File: src/rtl/synapse_row_fetch_master_pkg.sv
// Shared constants, FSM encoding and beat address helper for the synapse row fetch master
// and the synapse matrix slave address decode.
package synapse_row_fetch_master_pkg;

    localparam logic [31:0] BASE_ADDR_DEFAULT = 32'h3000_0000;
    localparam int unsigned WORDS_PER_ROW     = 8;
    localparam int unsigned ROW_BYTES         = 32;
    localparam int unsigned WORD_BYTES        = 4;

    typedef enum logic [1:0] {
        S_IDLE = 2'd0,
        S_REQ  = 2'd1,
        S_GAP  = 2'd2,
        S_HOLD = 2'd3
    } state_e;

    // Byte address of one beat: base + axon row offset + word offset, 32-bit wraparound.
    function automatic logic [31:0] beat_addr(input logic [31:0] base,
                                              input logic [7:0]  axon,
                                              input logic [7:0]  beat);
        return base + 32'(axon) * 32'(ROW_BYTES) + 32'(beat) * 32'(WORD_BYTES);
    endfunction

endpackage

File: src/rtl/synapse_row_fetch_master_if.sv
// Wishbone classic read-initiator bus between the row fetch master and the synapse matrix slave.
interface synapse_row_fetch_master_if;

    logic        wbm_cyc_o;
    logic        wbm_stb_o;
    logic        wbm_we_o;
    logic [3:0]  wbm_sel_o;
    logic [31:0] wbm_adr_o;
    logic [31:0] wbm_dat_o;
    logic        wbm_ack_i;
    logic [31:0] wbm_dat_i;

    modport master (
        output wbm_cyc_o, wbm_stb_o, wbm_we_o, wbm_sel_o, wbm_adr_o, wbm_dat_o,
        input  wbm_ack_i, wbm_dat_i
    );

    modport slave (
        input  wbm_cyc_o, wbm_stb_o, wbm_we_o, wbm_sel_o, wbm_adr_o, wbm_dat_o,
        output wbm_ack_i, wbm_dat_i
    );

endinterface

File: src/rtl/synapse_row_fetch_master.sv
// Fetches one axon row from the synapse matrix with single-word Wishbone reads and hands
// the assembled row to the neuron core over valid/ready.
module synapse_row_fetch_master #(
    parameter logic [31:0] BASE_ADDR     = synapse_row_fetch_master_pkg::BASE_ADDR_DEFAULT,
    parameter int unsigned WORDS_PER_ROW = synapse_row_fetch_master_pkg::WORDS_PER_ROW,
    parameter int unsigned TIMEOUT       = 255
) (
    input  logic                          wb_clk_i,
    input  logic                          wb_rst_i,
    input  logic                          req_valid_i,
    output logic                          req_ready_o,
    input  logic [7:0]                    req_axon_i,
    output logic                          row_valid_o,
    input  logic                          row_ready_i,
    output logic [32*WORDS_PER_ROW-1:0]   row_data_o,
    output logic [7:0]                    row_axon_o,
    output logic [1:0]                    weight_select_o,
    output logic                          err_o,
    output logic                          busy_o,
    synapse_row_fetch_master_if.master    wbm
);
    import synapse_row_fetch_master_pkg::*;

    localparam int unsigned       BEAT_W    = (WORDS_PER_ROW > 1) ? $clog2(WORDS_PER_ROW) : 1;
    localparam int unsigned       ROW_W     = 32 * WORDS_PER_ROW;
    localparam logic [BEAT_W-1:0] LAST_BEAT = BEAT_W'(WORDS_PER_ROW - 1);
    localparam logic [15:0]       TMO_LAST  = 16'(TIMEOUT - 1);

    state_e             state_q, state_d;
    logic [BEAT_W-1:0]  beat_q, beat_d;
    logic [15:0]        tmo_q, tmo_d;
    logic [31:0]        adr_q, adr_d;
    logic [ROW_W-1:0]   row_q, row_d;
    logic [7:0]         axon_q, axon_d;
    logic               err_q, err_d;
    logic               cyc_q, busy_q, row_valid_q, req_ready_q;

    // Next-state, beat sequencing, row assembly and timeout detection.
    always_comb begin
        state_d = state_q;
        beat_d  = beat_q;
        tmo_d   = tmo_q;
        adr_d   = adr_q;
        row_d   = row_q;
        axon_d  = axon_q;
        err_d   = 1'b0;
        case (state_q)
            S_IDLE: begin
                if (req_valid_i) begin
                    axon_d  = req_axon_i;
                    beat_d  = '0;
                    tmo_d   = 16'd0;
                    row_d   = '0;
                    adr_d   = beat_addr(BASE_ADDR, req_axon_i, 8'd0);
                    state_d = S_REQ;
                end else begin
                    state_d = S_IDLE;
                end
            end
            S_REQ: begin
                if (wbm.wbm_ack_i) begin
                    row_d[32*int'(beat_q) +: 32] = wbm.wbm_dat_i;
                    if (beat_q == LAST_BEAT) begin
                        state_d = S_HOLD;
                    end else begin
                        beat_d  = beat_q + 1'b1;
                        state_d = S_GAP;
                    end
                end else if (tmo_q >= TMO_LAST) begin
                    // Abandon the row; the consumer never sees a partial one.
                    err_d   = 1'b1;
                    tmo_d   = 16'd0;
                    state_d = S_IDLE;
                end else begin
                    tmo_d = tmo_q + 16'd1;
                end
            end
            S_GAP: begin
                // Strobe drops here so the slave's held ack cannot be counted twice.
                tmo_d   = 16'd0;
                adr_d   = beat_addr(BASE_ADDR, axon_q, 8'(beat_q));
                state_d = S_REQ;
            end
            S_HOLD: begin
                if (row_ready_i) begin
                    state_d = S_IDLE;
                end else begin
                    state_d = S_HOLD;
                end
            end
            default: begin
                state_d = S_IDLE;
            end
        endcase
    end

    // State, datapath and registered output flags.
    always_ff @(posedge wb_clk_i) begin
        if (wb_rst_i) begin
            state_q     <= S_IDLE;
            beat_q      <= '0;
            tmo_q       <= 16'd0;
            adr_q       <= 32'd0;
            row_q       <= '0;
            axon_q      <= 8'd0;
            err_q       <= 1'b0;
            cyc_q       <= 1'b0;
            busy_q      <= 1'b0;
            row_valid_q <= 1'b0;
            req_ready_q <= 1'b1;
        end else begin
            state_q     <= state_d;
            beat_q      <= beat_d;
            tmo_q       <= tmo_d;
            adr_q       <= adr_d;
            row_q       <= row_d;
            axon_q      <= axon_d;
            err_q       <= err_d;
            cyc_q       <= (state_d == S_REQ);
            busy_q      <= (state_d != S_IDLE);
            row_valid_q <= (state_d == S_HOLD);
            req_ready_q <= (state_d == S_IDLE);
        end
    end

    assign wbm.wbm_cyc_o   = cyc_q;
    assign wbm.wbm_stb_o   = cyc_q;
    assign wbm.wbm_we_o    = 1'b0;
    assign wbm.wbm_sel_o   = 4'b1111;
    assign wbm.wbm_adr_o   = adr_q;
    assign wbm.wbm_dat_o   = 32'h0000_0000;

    assign req_ready_o     = req_ready_q;
    assign row_valid_o     = row_valid_q;
    assign row_data_o      = row_q;
    assign row_axon_o      = axon_q;
    assign weight_select_o = {1'b0, axon_q[0]};
    assign err_o           = err_q;
    assign busy_o          = busy_q;

endmodule

File: src/flat_wrapper.sv
// flat-port wrapper written by rule: the top's interface ports become plain ports
module synapse_row_fetch_master_flat import synapse_row_fetch_master_pkg::*;
#(
    parameter logic [31:0] BASE_ADDR     = synapse_row_fetch_master_pkg::BASE_ADDR_DEFAULT,
    parameter int unsigned WORDS_PER_ROW = synapse_row_fetch_master_pkg::WORDS_PER_ROW,
    parameter int unsigned TIMEOUT       = 255
)
  (wb_clk_i, wb_rst_i, req_valid_i, req_ready_o, req_axon_i, row_valid_o, row_ready_i, row_data_o, row_axon_o, weight_select_o, err_o, busy_o, wbm_wbm_cyc_o, wbm_wbm_stb_o, wbm_wbm_we_o, wbm_wbm_sel_o, wbm_wbm_adr_o, wbm_wbm_dat_o, wbm_wbm_ack_i, wbm_wbm_dat_i);
  synapse_row_fetch_master_if wbm_i ();
  input  logic wb_clk_i;
  input  logic wb_rst_i;
  input  logic req_valid_i;
  output logic req_ready_o;
  input  logic [7:0] req_axon_i;
  output logic row_valid_o;
  input  logic row_ready_i;
  output logic [32*WORDS_PER_ROW-1:0] row_data_o;
  output logic [7:0] row_axon_o;
  output logic [1:0] weight_select_o;
  output logic err_o;
  output logic busy_o;
  output wire logic [$bits(wbm_i.wbm_cyc_o)-1:0] wbm_wbm_cyc_o;
  output wire logic [$bits(wbm_i.wbm_stb_o)-1:0] wbm_wbm_stb_o;
  output wire logic [$bits(wbm_i.wbm_we_o)-1:0] wbm_wbm_we_o;
  output wire logic [$bits(wbm_i.wbm_sel_o)-1:0] wbm_wbm_sel_o;
  output wire logic [$bits(wbm_i.wbm_adr_o)-1:0] wbm_wbm_adr_o;
  output wire logic [$bits(wbm_i.wbm_dat_o)-1:0] wbm_wbm_dat_o;
  input wire logic [$bits(wbm_i.wbm_ack_i)-1:0] wbm_wbm_ack_i;
  input wire logic [$bits(wbm_i.wbm_dat_i)-1:0] wbm_wbm_dat_i;
  assign wbm_wbm_cyc_o = wbm_i.wbm_cyc_o;
  assign wbm_wbm_stb_o = wbm_i.wbm_stb_o;
  assign wbm_wbm_we_o = wbm_i.wbm_we_o;
  assign wbm_wbm_sel_o = wbm_i.wbm_sel_o;
  assign wbm_wbm_adr_o = wbm_i.wbm_adr_o;
  assign wbm_wbm_dat_o = wbm_i.wbm_dat_o;
  assign wbm_i.wbm_ack_i = wbm_wbm_ack_i;
  assign wbm_i.wbm_dat_i = wbm_wbm_dat_i;
  synapse_row_fetch_master #(.BASE_ADDR(BASE_ADDR), .WORDS_PER_ROW(WORDS_PER_ROW), .TIMEOUT(TIMEOUT)) u_core (.wb_clk_i(wb_clk_i), .wb_rst_i(wb_rst_i), .req_valid_i(req_valid_i), .req_ready_o(req_ready_o), .req_axon_i(req_axon_i), .row_valid_o(row_valid_o), .row_ready_i(row_ready_i), .row_data_o(row_data_o), .row_axon_o(row_axon_o), .weight_select_o(weight_select_o), .err_o(err_o), .busy_o(busy_o), .wbm(wbm_i));
endmodule
File: config.mk
export PLATFORM = asap7
export DESIGN_NAME = synapse_row_fetch_master_flat
export DESIGN_NICKNAME = d
export VERILOG_FILES = /design/src/rtl/synapse_row_fetch_master_pkg.sv /design/src/rtl/synapse_row_fetch_master_if.sv /design/src/rtl/synapse_row_fetch_master.sv /design/src/flat_wrapper.sv
export SDC_FILE = /design/constraint.sdc
export NUM_CORES = 1
export LEC_CHECK = 0
export ABC_AREA = 1
export BUFFER_PORTS_ARGS = -buffer_cell BUFx2_ASAP7_75t_R
export CAP_MARGIN = 20
export CORE_AREA = 1 1 23 25.4
export CORNER = BC
export DETAILED_ROUTE_END_ITERATION = 10
export DIE_AREA = 0 0 24 26.4
export SLEW_MARGIN = 20
export SYNTH_ARGS = -nofsm -noshare
export SYNTH_HDL_FRONTEND = slang
export SYNTH_SLANG_ARGS = --single-unit
File: constraint.sdc
# times in ps, capacitances in fF
create_clock -name wb_clk_i -period 520 [get_ports wb_clk_i]
set_clock_uncertainty 15 [all_clocks]
set_input_delay 52 -clock wb_clk_i [delete_from_list [all_inputs] [get_ports wb_clk_i]]
set_output_delay 52 -clock wb_clk_i [all_outputs]
set_load 0.5 [all_outputs]
## Word level (Yosys, flattened, before mapping)

Index checks and enable logic that the tools add are counted.

- Flip-flop bits (word level): 322
- Input port bits: 45
- Output and inout port bits: 341
- Logic and storage cells: 64

- Add/subtract/negate cells: 6
- $lt $le $gt $ge: 1
- Equal/unequal tests: 10
- Shift operators: 2
- Muxes and demuxes: 21
- Bitwise operators: 1
- Reduce and logical (&&, ||, !) cells: 12

Operators by type and width:

| cell | number |
|---|---|
| $mux W256 | 2 |
| $pmux W256 S2 | 1 |
| $bwmux W256 | 1 |
| $shift A32 B33 Y256 const A | 1 |
| $shiftx A32 B33 Y256 | 1 |
| $pmux W32 S2 | 1 |
| $add A30 B13 Y31 const A | 2 |
| $mux W16 | 3 |
| $pmux W16 S3 | 1 |
| $neg A8 Y33 | 1 |
| $add A32 B5 Y32 | 1 |
| $mux W32 | 1 |
| $add A16 B1 Y16 const B | 1 |
| $ge A16 B8 Y1 const B | 1 |
| $mux W3 | 3 |
| $ne A2 B2 Y1 const B | 4 |
| $pmux W2 S4 | 1 |
| $eq A2 B2 Y1 const B | 3 |
| $mux W2 | 3 |
| $pmux W3 S2 | 1 |
| $reduce_and A3 Y1 | 2 |
| $reduce_bool A2 Y1 | 3 |
| $eq A2 B1 Y1 const B | 2 |
| $logic_not A2 Y1 | 2 |
| 8 further kinds | 11 |

## Depth between registers and ports, before layout

Gate-level depths: netlist (run 1).

- Depth in word-level cells: 5
- Depth in mapped cells: 10
- Gate-level depth less buffers: 7

## Worst setup path after synthesis (run 1)

Ideal clock, no wire load.

- Path type: register to register
- From: register u_core.state_q[1]
- To: register u_core.row_q[100], in the netlist u_core.row_data_o[100]
- Setup time: 13.9 ps
- Data arrival time: 185.6 ps
- Required time: 491.1 ps
- Setup slack: 305.5 ps
- Cell stages (with the launch flop): 10
- Buffers on the path: 3
- Period minus slack after synthesis: 214.5 ps
- Cells stage by stage: DFFHQNx1 BUFx6f INVx4 NOR2x1 NAND2x2 OA21x2 BUFx3 BUFx3 NAND2x1 AOI21x1

- Word-level cells in the longest chain between the ends: 3
- Elaborated cells between the ends (all ways): 7
- Classes of those cells: eq/ne: 3; mux: 1; reduce/logical: 3

RTL lines:

| element | line | text |
|---|---|---|
| start, declared | synapse_row_fetch_master.sv:29 | `state_e state_q, state_d;` |
| start signal, assigned | synapse_row_fetch_master.sv:112 | `state_q <= state_d;` |
| $eq A2 B1 Y1 or $logic_not A2 Y1 (tied branches) | synapse_row_fetch_master.sv:47 | `case (state_q)` |
| $ne A2 B2 Y1 (no source line) or $reduce_bool A2 Y1 (tied branches) | n/a |  |
| $reduce_and A3 Y1 (no source line) | n/a |  |
| end signal, assigned | synapse_row_fetch_master.sv:116 | `row_q <= row_d;` |
| end, declared | synapse_row_fetch_master.sv:33 | `logic [ROW_W-1:0] row_q, row_d;` |

Parallel ways exist; a longest one is shown, timed or not.
A chain may end at the register's enable or synchronous reset.

## Final worst setup path (run 1)

- From: register u_core.state_q[0]
- To: register u_core.row_q[169], in the netlist u_core.row_data_o[169]

Same word-level chain as after synthesis.

==> impl_metrics.json, run 1 <==
{
  "final_cells": 2174,
  "wl_m2_mm": 2.27,
  "powerDensity_nw_per_um2": 7470,
  "hold_start": "req_valid_i",
  "place_inst": 2129,
  "r2r-end": "u_core.row_data_o[169]$_SDFFE_PP0P_",
  "n_fill_cell": 2780,
  "synth.area.top_cells": "DFFHQNx1 (41%), NAND2x1 (19%), AOI21x1 (15%)",
  "power.leakage_nw": 147,
  "viasPerCell": 6.65,
  "post-dp-hpwl_mm": 3.88,
  "grt_pass1_wl_mm": 8.07,
  "ir_worst_vdd_uv": 4140,
  "cts_setup_buffers": 0,
  "syn_avg_cell_area_sq_um": 0.120,
  "clockBufferDepth": 3,
  "crit_fanout": 33,
  "drtAntennaViolNets": 0,
  "rows": 90,
  "clock.fmax_ghz": 2.70,
  "track_usage_pct": 10.3,
  "hold_depth": 4,
  "first_pass_iters": 4,
  "end_kind": "flip-flop",
  "drcViolationCount": 0,
  "route.m3.wl_mm": 2.63,
  "drt-initial-drc-count": 209,
  "portBuffers": 328,
  "num_antenna_cells": 0,
  "final_layout_size_suffix_gt1_share_pct": 23.0,
  "synthesis.area_sq_um": 211,
  "grt_max_degree": 91,
  "setup_violations": 0,
  "yosys_warnings": 1,
  "maxCapViolCount": 0,
  "ys_seq_elements": 294,
  "htreeDepth": 1,
  "crit_arrival_ps": 415,
  "rsz0062_at_grt": "no",
  "yosysTopAreaCell": "DFFHQNx1",
  "hp-class": "input pin to flip-flop",
  "wl_m4_um": 461,
  "io_pins": 386,
  "ys_types": 27,
  "r2r_cells": 8,
  "slew_violations": 0,
  "cts_resized": 0,
  "gp_congestion": 0.552,
  "cts_tree": "built",
  "status": "complete, no violations",
  "cp-start-kind": "flip-flop",
  "grt_pass1_vias": 13300,
  "crit_required_ps": 565,
  "fp.dieH_um": 26.4,
  "floorplan.initialDensity_pct": 39.5,
  "nNetsFinal": 2030,
  "slew_headroom_pct": 10.8,
  "setup_tns_ps": 0,
  "yosysSeqAreaShare_pct": 40.7,
  "die_area_sq_um": 634,
  "via_count": 14500,
  "grt-ovfl-total": 0,
  "tightestPinTransition_ps": 285,
  "hold_violations": 0,
  "cts.sink_count": 294,
  "holdPathEnd": "u_core.state_q[0]$_SDFF_PP0_",
  "synth_top_area_share_pct": 40.7,
  "numCtsBuffers": 17,
  "layout_common_cells": "NAND2x1 (469), BUFx2 (346), INVx1 (302)",
  "root_buffer": "BUFx8",
  "layout_commonest_cell": "NAND2x1",
  "rr_startpoint": "u_core.state_q[0]$_SDFF_PP0_",
  "wl_mm": 5.55,
  "finalCritPeriodShare_pct": 71.3,
  "r2r_setup_slack_ps": 149,
  "cts_hold_buf": 16,
  "area_growth_pct": 11.7,
  "crit_type": "flip-flop to flip-flop",
  "die_w_um": 24,
  "setup.worst_path.start": "u_core.state_q[0]$_SDFF_PP0_",
  "clock_latency_ps": 67,
  "core_sq_um": 533,
  "netlist_instances": 1754,
  "period_needed_ps": 371,
  "clkTransAtPathRegs_ps": 13,
  "wl_per_cell_um": 2.55
}
-- power by group --
| part | switching (W) | internal (W) |
|---|---|---|
| registers | 0.00000612 | 0.000870 |
| clock network | 0.000307 | 0.000346 |
| logic | 0.000170 | 0.0000578 |
-- registers in the layout, indices dropped and copies added (netlist names) --
register,cells
u_core.busy_o,1
u_core.beat_q,3
u_core.state_q,2
u_core.row_axon_o,8
u_core.row_valid_o,1
u_core.wbm.wbm_adr_o,12
u_core.err_o,1
u_core.row_data_o,256
u_core.wbm.wbm_cyc_o,1
u_core.tmo_q,8
u_core.req_ready_o,1
-- Yosys cell counts --
cell type and number:
INVx1 302, NAND2x2 3, AO21x1 10, BUFx2 147, BUFx3 26, DFFHQNx1 294, AND5x1 1, NOR3x1 1
INVx4 1, NAND3x1 1, XNOR2x2 1, OAI21x1 76, AND2x2 11, AOI22x1 3, BUFx4f 16, AND3x1 32
INVx2 2, OA21x2 47, TIEHIx1 1, NAND2x1 469, INVx3 1, NOR2x1 27, TIELOx1 1, BUFx6f 8
NOR2x2 8, AOI21x1 263, XOR2x2 2
-- cell type report --
class | instances | area (sq um) | share of cell area (%)
tap | 180 | 5.25 | 2.23
clock inverter | 1 | 0.117 | 0.0496
sequential | 294 | 85.7 | 36.4
tie | 57 | 2.49 | 1.06
clock buffer | 27 | 6.52 | 2.77
inverter | 306 | 13.5 | 5.73
multi-input combinational | 955 | 95.3 | 40.5
timing repair buffer | 354 | 26.4 | 11.2
-- logic make-up (layout without fill, tap and decap cells) --
kind of cell	count (synthesis)	in the layout	share of synthesized area [%]
DFF	294	294	40.7
AOI/OAI and AO/OA	399	399	21.7
other	2	57	0.0415
buffers and inverters	503	688	14.0
xor gates and xnor gates	3	3	0.228
and+or+nand+nor	553	553	23.4
-- worst max-delay path: stages, from the launching register on --
cell      delay (ps)
DFFHQNx1          67
INVx3             40
NAND2x2           28
NOR2x2            21
NOR2x2            30
NOR2x1            64
BUFx3             47
NAND2x1           18
AOI21x1            9
-- how the worst max path moves through the flow --
stage / end / slack, ps / cells past startpoint
final: u_core.row_data_o[169]$_SDFFE_PP0P_ / 149 / 8
after global routing: u_core.row_data_o[167]$_SDFFE_PP0P_ / 136 / 8
after CTS: u_core.row_data_o[175]$_SDFFE_PP0P_ / 161 / 8
after detailed placement: u_core.row_data_o[167]$_SDFFE_PP0P_ / 158 / 8
after global placement: u_core.row_data_o[165]$_SDFFE_PP0P_ / 166 / 8
after floorplan: u_core.row_data_o[100]$_SDFFE_PP0P_ / 305 / 9
-- layer usage --
| metal | vias to the layer above | GRT usage, % | share of wire [%] |
|---|---|---|---|
| M6 | 0 | 0 | 0 |
| M4 | 215 | 3.11 | 8.3 |
| M1 | 5608 | - | - |
| M7 | - | 0 | 0 |
| M2 | 7858 | 23.9 | 41 |
| M3 | 774 | 20.8 | 47 |
| M5 | 0 | 2.26 | 3.5 |
-- per-stage QoR --
stage	instance area, sq um	hold slack [ps]	setup slack (ps)	power (W)	utilization, %
after floorplan	213	20.8	305	0.00111	-
after global placement	227	21.8	166	0.00113	42.6
after detailed placement	227	22.8	158	0.00113	42.6
after CTS	235	1.01	161	0.00177	44.1
after global routing	235	1.27	136	0.00180	44.2
final	235	3.63	149	0.00176	44.2
Note: power is estimated with default switching activity, not from simulation.
==> run 2: changes to the inputs <==
Settings changed: PLACE_DENSITY set to 0.65.
Clock period 520 ps to 340 ps, I/O delays scaled along.
==> run 2 against run 1 <==
  * Largest cell class unchanged
  * Via count is 2.5% higher
  * Sequential cell count stayed put
  * Clock power is 70% higher
  * Sequential share of layout area is 0.80 points lower
  * Cell count is 2.2% higher
  * Hold slack worse by 0.60 ps
  * Sequential power is 53% higher
  * Setup slack worse by 120 ps
  * Design area is 2.2% higher
  * Critical endpoint is now u_core.row_data_o[171]$_SDFFE_PP0P_
  * Critical path type unchanged
  * Global-route usage hardly changed
  * Count of clock-buffer cells in the layout is 1 lower
  * Critical path depth stayed put
  * Largest power group unchanged
==> impl_metrics.json, run 2 (synthesis results as in run 1) <==
{
  "p_clk_share_pct": 39.3,
  "rr_startpoint": "u_core.state_q[0]$_SDFF_PP0_",
  "r2r-end": "u_core.row_data_o[171]$_SDFFE_PP0P_",
  "cts.sink_count": 294,
  "setup_violations": 0,
  "post-dp-hpwl_mm": 4.05,
  "status": "complete, no violations",
  "cts_hold_buf": 42,
  "largest_reg_flops": 256,
  "power_switching_w": 0.000763,
  "period_needed_ps": 307,
  "power.leakage_nw": 152,
  "setup.worst_path.start": "u_core.state_q[0]$_SDFF_PP0_",
  "via_count": 14800,
  "root_buffer": "BUFx8",
  "fin_ws_ps": 32.8,
  "place_ws_ps": 42.3,
  "path_buf_inv": 3,
  "wl_mm": 5.56,
  "drt-initial-drc-count": 122,
  "layout_commonest_cell": "NAND2x1",
  "grt_pass1_vias": 13800,
  "p_seq_share_pct": 47.5,
  "rsz0062_at_grt": "no",
  "powerDensity_nw_per_um2": 11700,
  "end_kind": "flip-flop",
  "portBuffers": 328,
  "grt-ovfl-total": 0,
  "hold_violations": 0,
  "num_antenna_cells": 0,
  "intPower_w": 0.00205,
  "core_sq_um": 533,
  "crit_path_cell_trace": "NAND2x2 -> NOR2x2 -> INVx2 -> OAI21x1 -> INVx2 -> BUFx6f -> NAND2x1 -> AOI21x1",
  "tightestPinTransition_ps": 200,
  "wl_m4_um": 520,
  "critPathSlowestCell": "DFFHQNx1",
  "first_pass_iters": 4,
  "clkTransAtPathRegs_ps": 15,
  "final_layout_size_suffix_gt1_share_pct": 24.7,
  "clock.fmax_ghz": 3.26,
  "r2r_cells": 8,
  "setup_tns_ps": 0,
  "grt_max_degree": 73,
  "fp.dieH_um": 26.4,
  "route.m3.wl_mm": 2.59,
  "finalCritPeriodShare_pct": 90.4,
  "critPathCapture": "u_core.row_data_o[171]$_SDFFE_PP0P_",
  "maxCapViolCount": 0,
  "crit_required_ps": 376,
  "cts_tree": "built",
  "wl_m2_mm": 2.26,
  "cts_resized": 0,
  "track_usage_pct": 10.3,
  "postLayoutCellArea_sq_um": 241,
  "drcViolationCount": 0,
  "grt_pass1_wl_mm": 8.13,
  "cpMostUsedCell": "INVx2",
  "crit_family": "buffers and inverters",
  "gp_congestion": 0.566,
  "n_fill_cell": 2714,
  "htreeDepth": 1,
  "hp-class": "input pin to flip-flop",
  "layout_common_cells": "NAND2x1 (469), BUFx2 (370), INVx1 (302)",
  "critPathMaxStageDelay_ps": 66,
  "path_depth": 8,
  "clockBufferDepth": 3,
  "cts_setup_buffers": 0,
  "cp-start-kind": "flip-flop",
  "combPwrFrac_pct": 13.1,
  "drtAntennaViolNets": 0,
  "crit_type": "flip-flop to flip-flop",
  "clock_latency_ps": 67,
  "crit_arrival_ps": 343,
  "crit_fanout": 17,
  "rows": 90,
  "numCtsBuffers": 17,
  "viasPerCell": 6.67,
  "slew_violations": 0,
  "die_w_um": 24,
  "utilization_pct": 45.2,
  "r2r_setup_slack_ps": 33,
  "area_growth_pct": 14.2,
  "ir_worst_vdd_uv": 7810,
  "floorplan.initialDensity_pct": 39.5,
  "nNetsFinal": 2076,
  "slew_headroom_pct": 37.4,
  "die_area_sq_um": 634,
  "io_pins": 386,
  "p_sw_share_pct": 27.1,
  "placed_area_sq_um": 230,
  "wl_per_cell_um": 2.50
}
run 2: changes by cell type in the layout (fill, tap and decap cells not counted):
cell and change:
BUFx2 +24, BUFx6f +11, BUFx3 +10, BUFx24 +3
INVx5 +2, BUFx12 -1, BUFx16f -1, BUFx4f -1
CKINVDCx5p33 +1, INVx6 -1
run 2: power groups by stage:
stage | registers [W] | logic, W | clock network [W]
2_1_floorplan | 0.00138 | 0.000323 | 0
3_3_place_gp | 0.00138 | 0.000358 | 0
3_5_place_dp | 0.00138 | 0.000359 | 0
4_1_cts | 0.00134 | 0.000372 | 0.00112
5_1_grt | 0.00134 | 0.000387 | 0.00115
6_report | 0.00134 | 0.000369 | 0.00111
run 2: metrics by stage:
step	power [W]	hold WS [ps]	std cells
after global routing	0.00287	0.893	2221
after global placement	0.00174	21.8	2150
after detailed placement	0.00174	21.9	2150
after CTS	0.00283	0.0231	2221
after floorplan	0.00170	20.8	1809
final	0.00281	3.03	2221
run 2: cell type report:
type | count | area, sq um | share of cell area [%]
inverters | 306 | 13.5 | 5.61
flip-flops and latches | 294 | 85.7 | 35.6
well taps | 180 | 5.25 | 2.18
clock inverters | 3 | 0.525 | 0.218
clock buffers | 26 | 7.33 | 3.05
repair buffers | 400 | 30.5 | 12.7
tie cells | 57 | 2.49 | 1.04
multi-input cells | 955 | 95.3 | 39.6
run 2: worst min-delay path by stage:
stage,cells after the start,end,startpoint
CTS,5,u_core.row_axon_o[3]$_SDFFE_PP0P_,req_axon_i[3]
floorplan,1,u_core.tmo_q[7]$_SDFFE_PP0P_,u_core.tmo_q[7]$_SDFFE_PP0P_
finish,5,u_core.row_axon_o[2]$_SDFFE_PP0P_,req_axon_i[2]
global route,5,u_core.row_axon_o[4]$_SDFFE_PP0P_,req_axon_i[4]
detailed placement,1,u_core.tmo_q[7]$_SDFFE_PP0P_,u_core.tmo_q[7]$_SDFFE_PP0P_
global placement,1,u_core.tmo_q[7]$_SDFFE_PP0P_,u_core.tmo_q[7]$_SDFFE_PP0P_
run 2: metal layers:
metal | GRT usage (%) | share of wire [%] | vias to the layer above
M4 | 3.30 | 9.3 | 200
M1 | - | - | 5701
M6 | 0 | 0 | 0
M3 | 20.5 | 47 | 877
M5 | 2.19 | 3.3 | 0
M2 | 24.1 | 41 | 8040
M7 | 0 | 0 | -
run 2: worst register-to-register path, delay by kind of cell, from the launching register on:
kind            cells  stage delay (ps)
buf+inv             3              105
simple gates        3               68
flops               1               66
compound gates      2               39
==> run 3: changes to the inputs <==
Settings changed: CELL_PAD_IN_SITES_DETAIL_PLACEMENT set to 2, CELL_PAD_IN_SITES_GLOBAL_PLACEMENT set to 2, CORE_AREA 1 1 23 25.4 to 1 1 26 28.7, DIE_AREA 0 0 24 26.4 to 0 0 27 29.7, PLACE_DENSITY 0.65 to unset, PLACE_DENSITY_LB_ADDON set to 0.1.
==> run 3 against run 2 <==
  * Register-to-register slack about the same
  * Non-clock buffer count up 7
  * Largest power group unchanged
  * Global-route usage down 0.80 points
  * Fmax down 0.26%
  * Via count up 0.66%
  * Critical path depth down 2
  * Hold slack better by 1.9 ps
  * Utilization down 10 points
==> impl_metrics.json, run 3 (synthesis results as in run 1) <==
{
  "drt-initial-drc-count": 193,
  "fin_ws_ps": 32.0,
  "holdWs_ps": 4.95,
  "io_pins": 386,
  "powerDensity_nw_per_um2": 11700,
  "cts.sink_count": 294,
  "portBuffers": 328,
  "grt_pass1_vias": 14800,
  "crit_fanout": 65,
  "hold_violations": 0,
  "largest_reg_flops": 256,
  "power.leakage_nw": 152,
  "layout_commonest_cell": "NAND2x1",
  "via_count": 14900,
  "htreeDepth": 1,
  "grt_pass1_wl_mm": 9.31,
  "wl_m4_um": 447,
  "setup_tns_ps": 0,
  "die_area_sq_um": 802,
  "cp-start-kind": "flip-flop",
  "setup_violations": 0,
  "wl_per_cell_um": 2.87,
  "viasPerCell": 6.61,
  "tightestPinTransition_ps": 184,
  "first_pass_iters": 3,
  "gp_congestion": 0.552,
  "maxCapViolCount": 0,
  "drtAntennaViolNets": 0,
  "floorplan.initialDensity_pct": 30.7,
  "utilization_pct": 35.2,
  "status": "complete, no violations",
  "nNetsFinal": 2084,
  "hp-class": "input pin to flip-flop",
  "rsz0062_at_grt": "no",
  "crit_required_ps": 387,
  "cts_setup_buffers": 0,
  "die_w_um": 27,
  "post-dp-hpwl_mm": 4.67,
  "num_antenna_cells": 0,
  "route.m3.wl_mm": 3.06,
  "clockBufferDepth": 3,
  "cts_tree": "built",
  "slew_headroom_pct": 42.6,
  "grt_max_degree": 66,
  "root_buffer": "BUFx8",
  "slew_violations": 0,
  "fp.dieH_um": 29.7,
  "end_kind": "flip-flop",
  "place_inst": 2177,
  "highest_layer": "M5",
  "layout_common_cells": "NAND2x1 (469), BUFx2 (375), INVx1 (302)",
  "grt-ovfl-total": 0,
  "crit_arrival_ps": 355,
  "core_sq_um": 687,
  "area_growth_pct": 14.7,
  "clock.fmax_ghz": 3.25,
  "finalCritPeriodShare_pct": 90.6,
  "period_needed_ps": 308,
  "track_usage_pct": 9.50,
  "final_layout_size_suffix_gt1_share_pct": 25.1,
  "wl_m2_mm": 2.74,
  "final_cells": 2255,
  "place_ws_ps": 43.2,
  "clkTransAtPathRegs_ps": 14,
  "rows": 102,
  "wl_mm": 6.46,
  "ir_worst_vdd_uv": 3950,
  "clock_latency_ps": 67,
  "numCtsBuffers": 18,
  "crit_type": "flip-flop to flip-flop",
  "drcViolationCount": 0
}
==> run 3: stage by stage <==
stage | power (W) | cell area (sq um)
after global routing | 0.00291 | 242
after global placement | 0.00175 | 230
after floorplan | 0.00170 | 213
after CTS | 0.00287 | 242
final | 0.00284 | 242
after detailed placement | 0.00175 | 230
==> run 3: area by class of cell <==
| cell class | count | area [sq um] |
|---|---|---|
| Inverter | 306 | 13.5 |
| Sequential cell | 294 | 85.7 |
| Multi-Input combinational cell | 955 | 95.3 |
| Clock inverter | 2 | 0.175 |
| Tap cell | 204 | 5.95 |
| Clock buffer | 30 | 7.64 |
| Tie cell | 57 | 2.49 |
| Fill cell | 4160 | 445 |
| Timing Repair Buffer | 407 | 30.8 |
==> run 3: final timing paths <==
path                                 from                                   to  slack, ps  cells past startpoint
max          u_core.state_q[0]$_SDFF_PP0_   u_core.row_data_o[84]$_SDFFE_PP0P_         32                      6
min                      wbm_wbm_dat_i[0]  u_core.row_data_o[160]$_SDFFE_PP0P_          5                      4
max reg2reg  u_core.state_q[0]$_SDFF_PP0_   u_core.row_data_o[84]$_SDFFE_PP0P_         32                      6
min reg2reg  u_core.tmo_q[7]$_SDFFE_PP0P_         u_core.tmo_q[7]$_SDFFE_PP0P_         23                      1
==> run 3: layer usage <==
layer  vias to the layer above  GRT usage (%)
M7                           -              0
M2                        8336           21.8
M3                         629           19.3
M6                           0              0
M1                        5719              -
M5                           0           2.08
M4                         232           3.01
==> run 3: repair_timing <==
item	in CTS	in global routing
hold buffers	46	0
endpoints found under the hold margin	81	0
gates resized for setup	0	0
==> run 3: where the power goes <==
| part | leakage [nW] | switching (W) | internal (W) |
|---|---|---|---|
| clock | 7.61 | 0.000498 | 0.000627 |
| combinational | 96.3 | 0.000270 | 0.000104 |
| sequential | 48.4 | 0.00000925 | 0.00133 |
| total | 152 | 0.000777 | 0.00206 |
==> run 3: worst max-delay path: stages (launching register included) <==
cell and delay [ps]:
DFFHQNx1 67, NAND2x2 15, NOR2x2 29, NOR2x2 36
BUFx6f 43, OAI21x1 33, AOI21x1 12
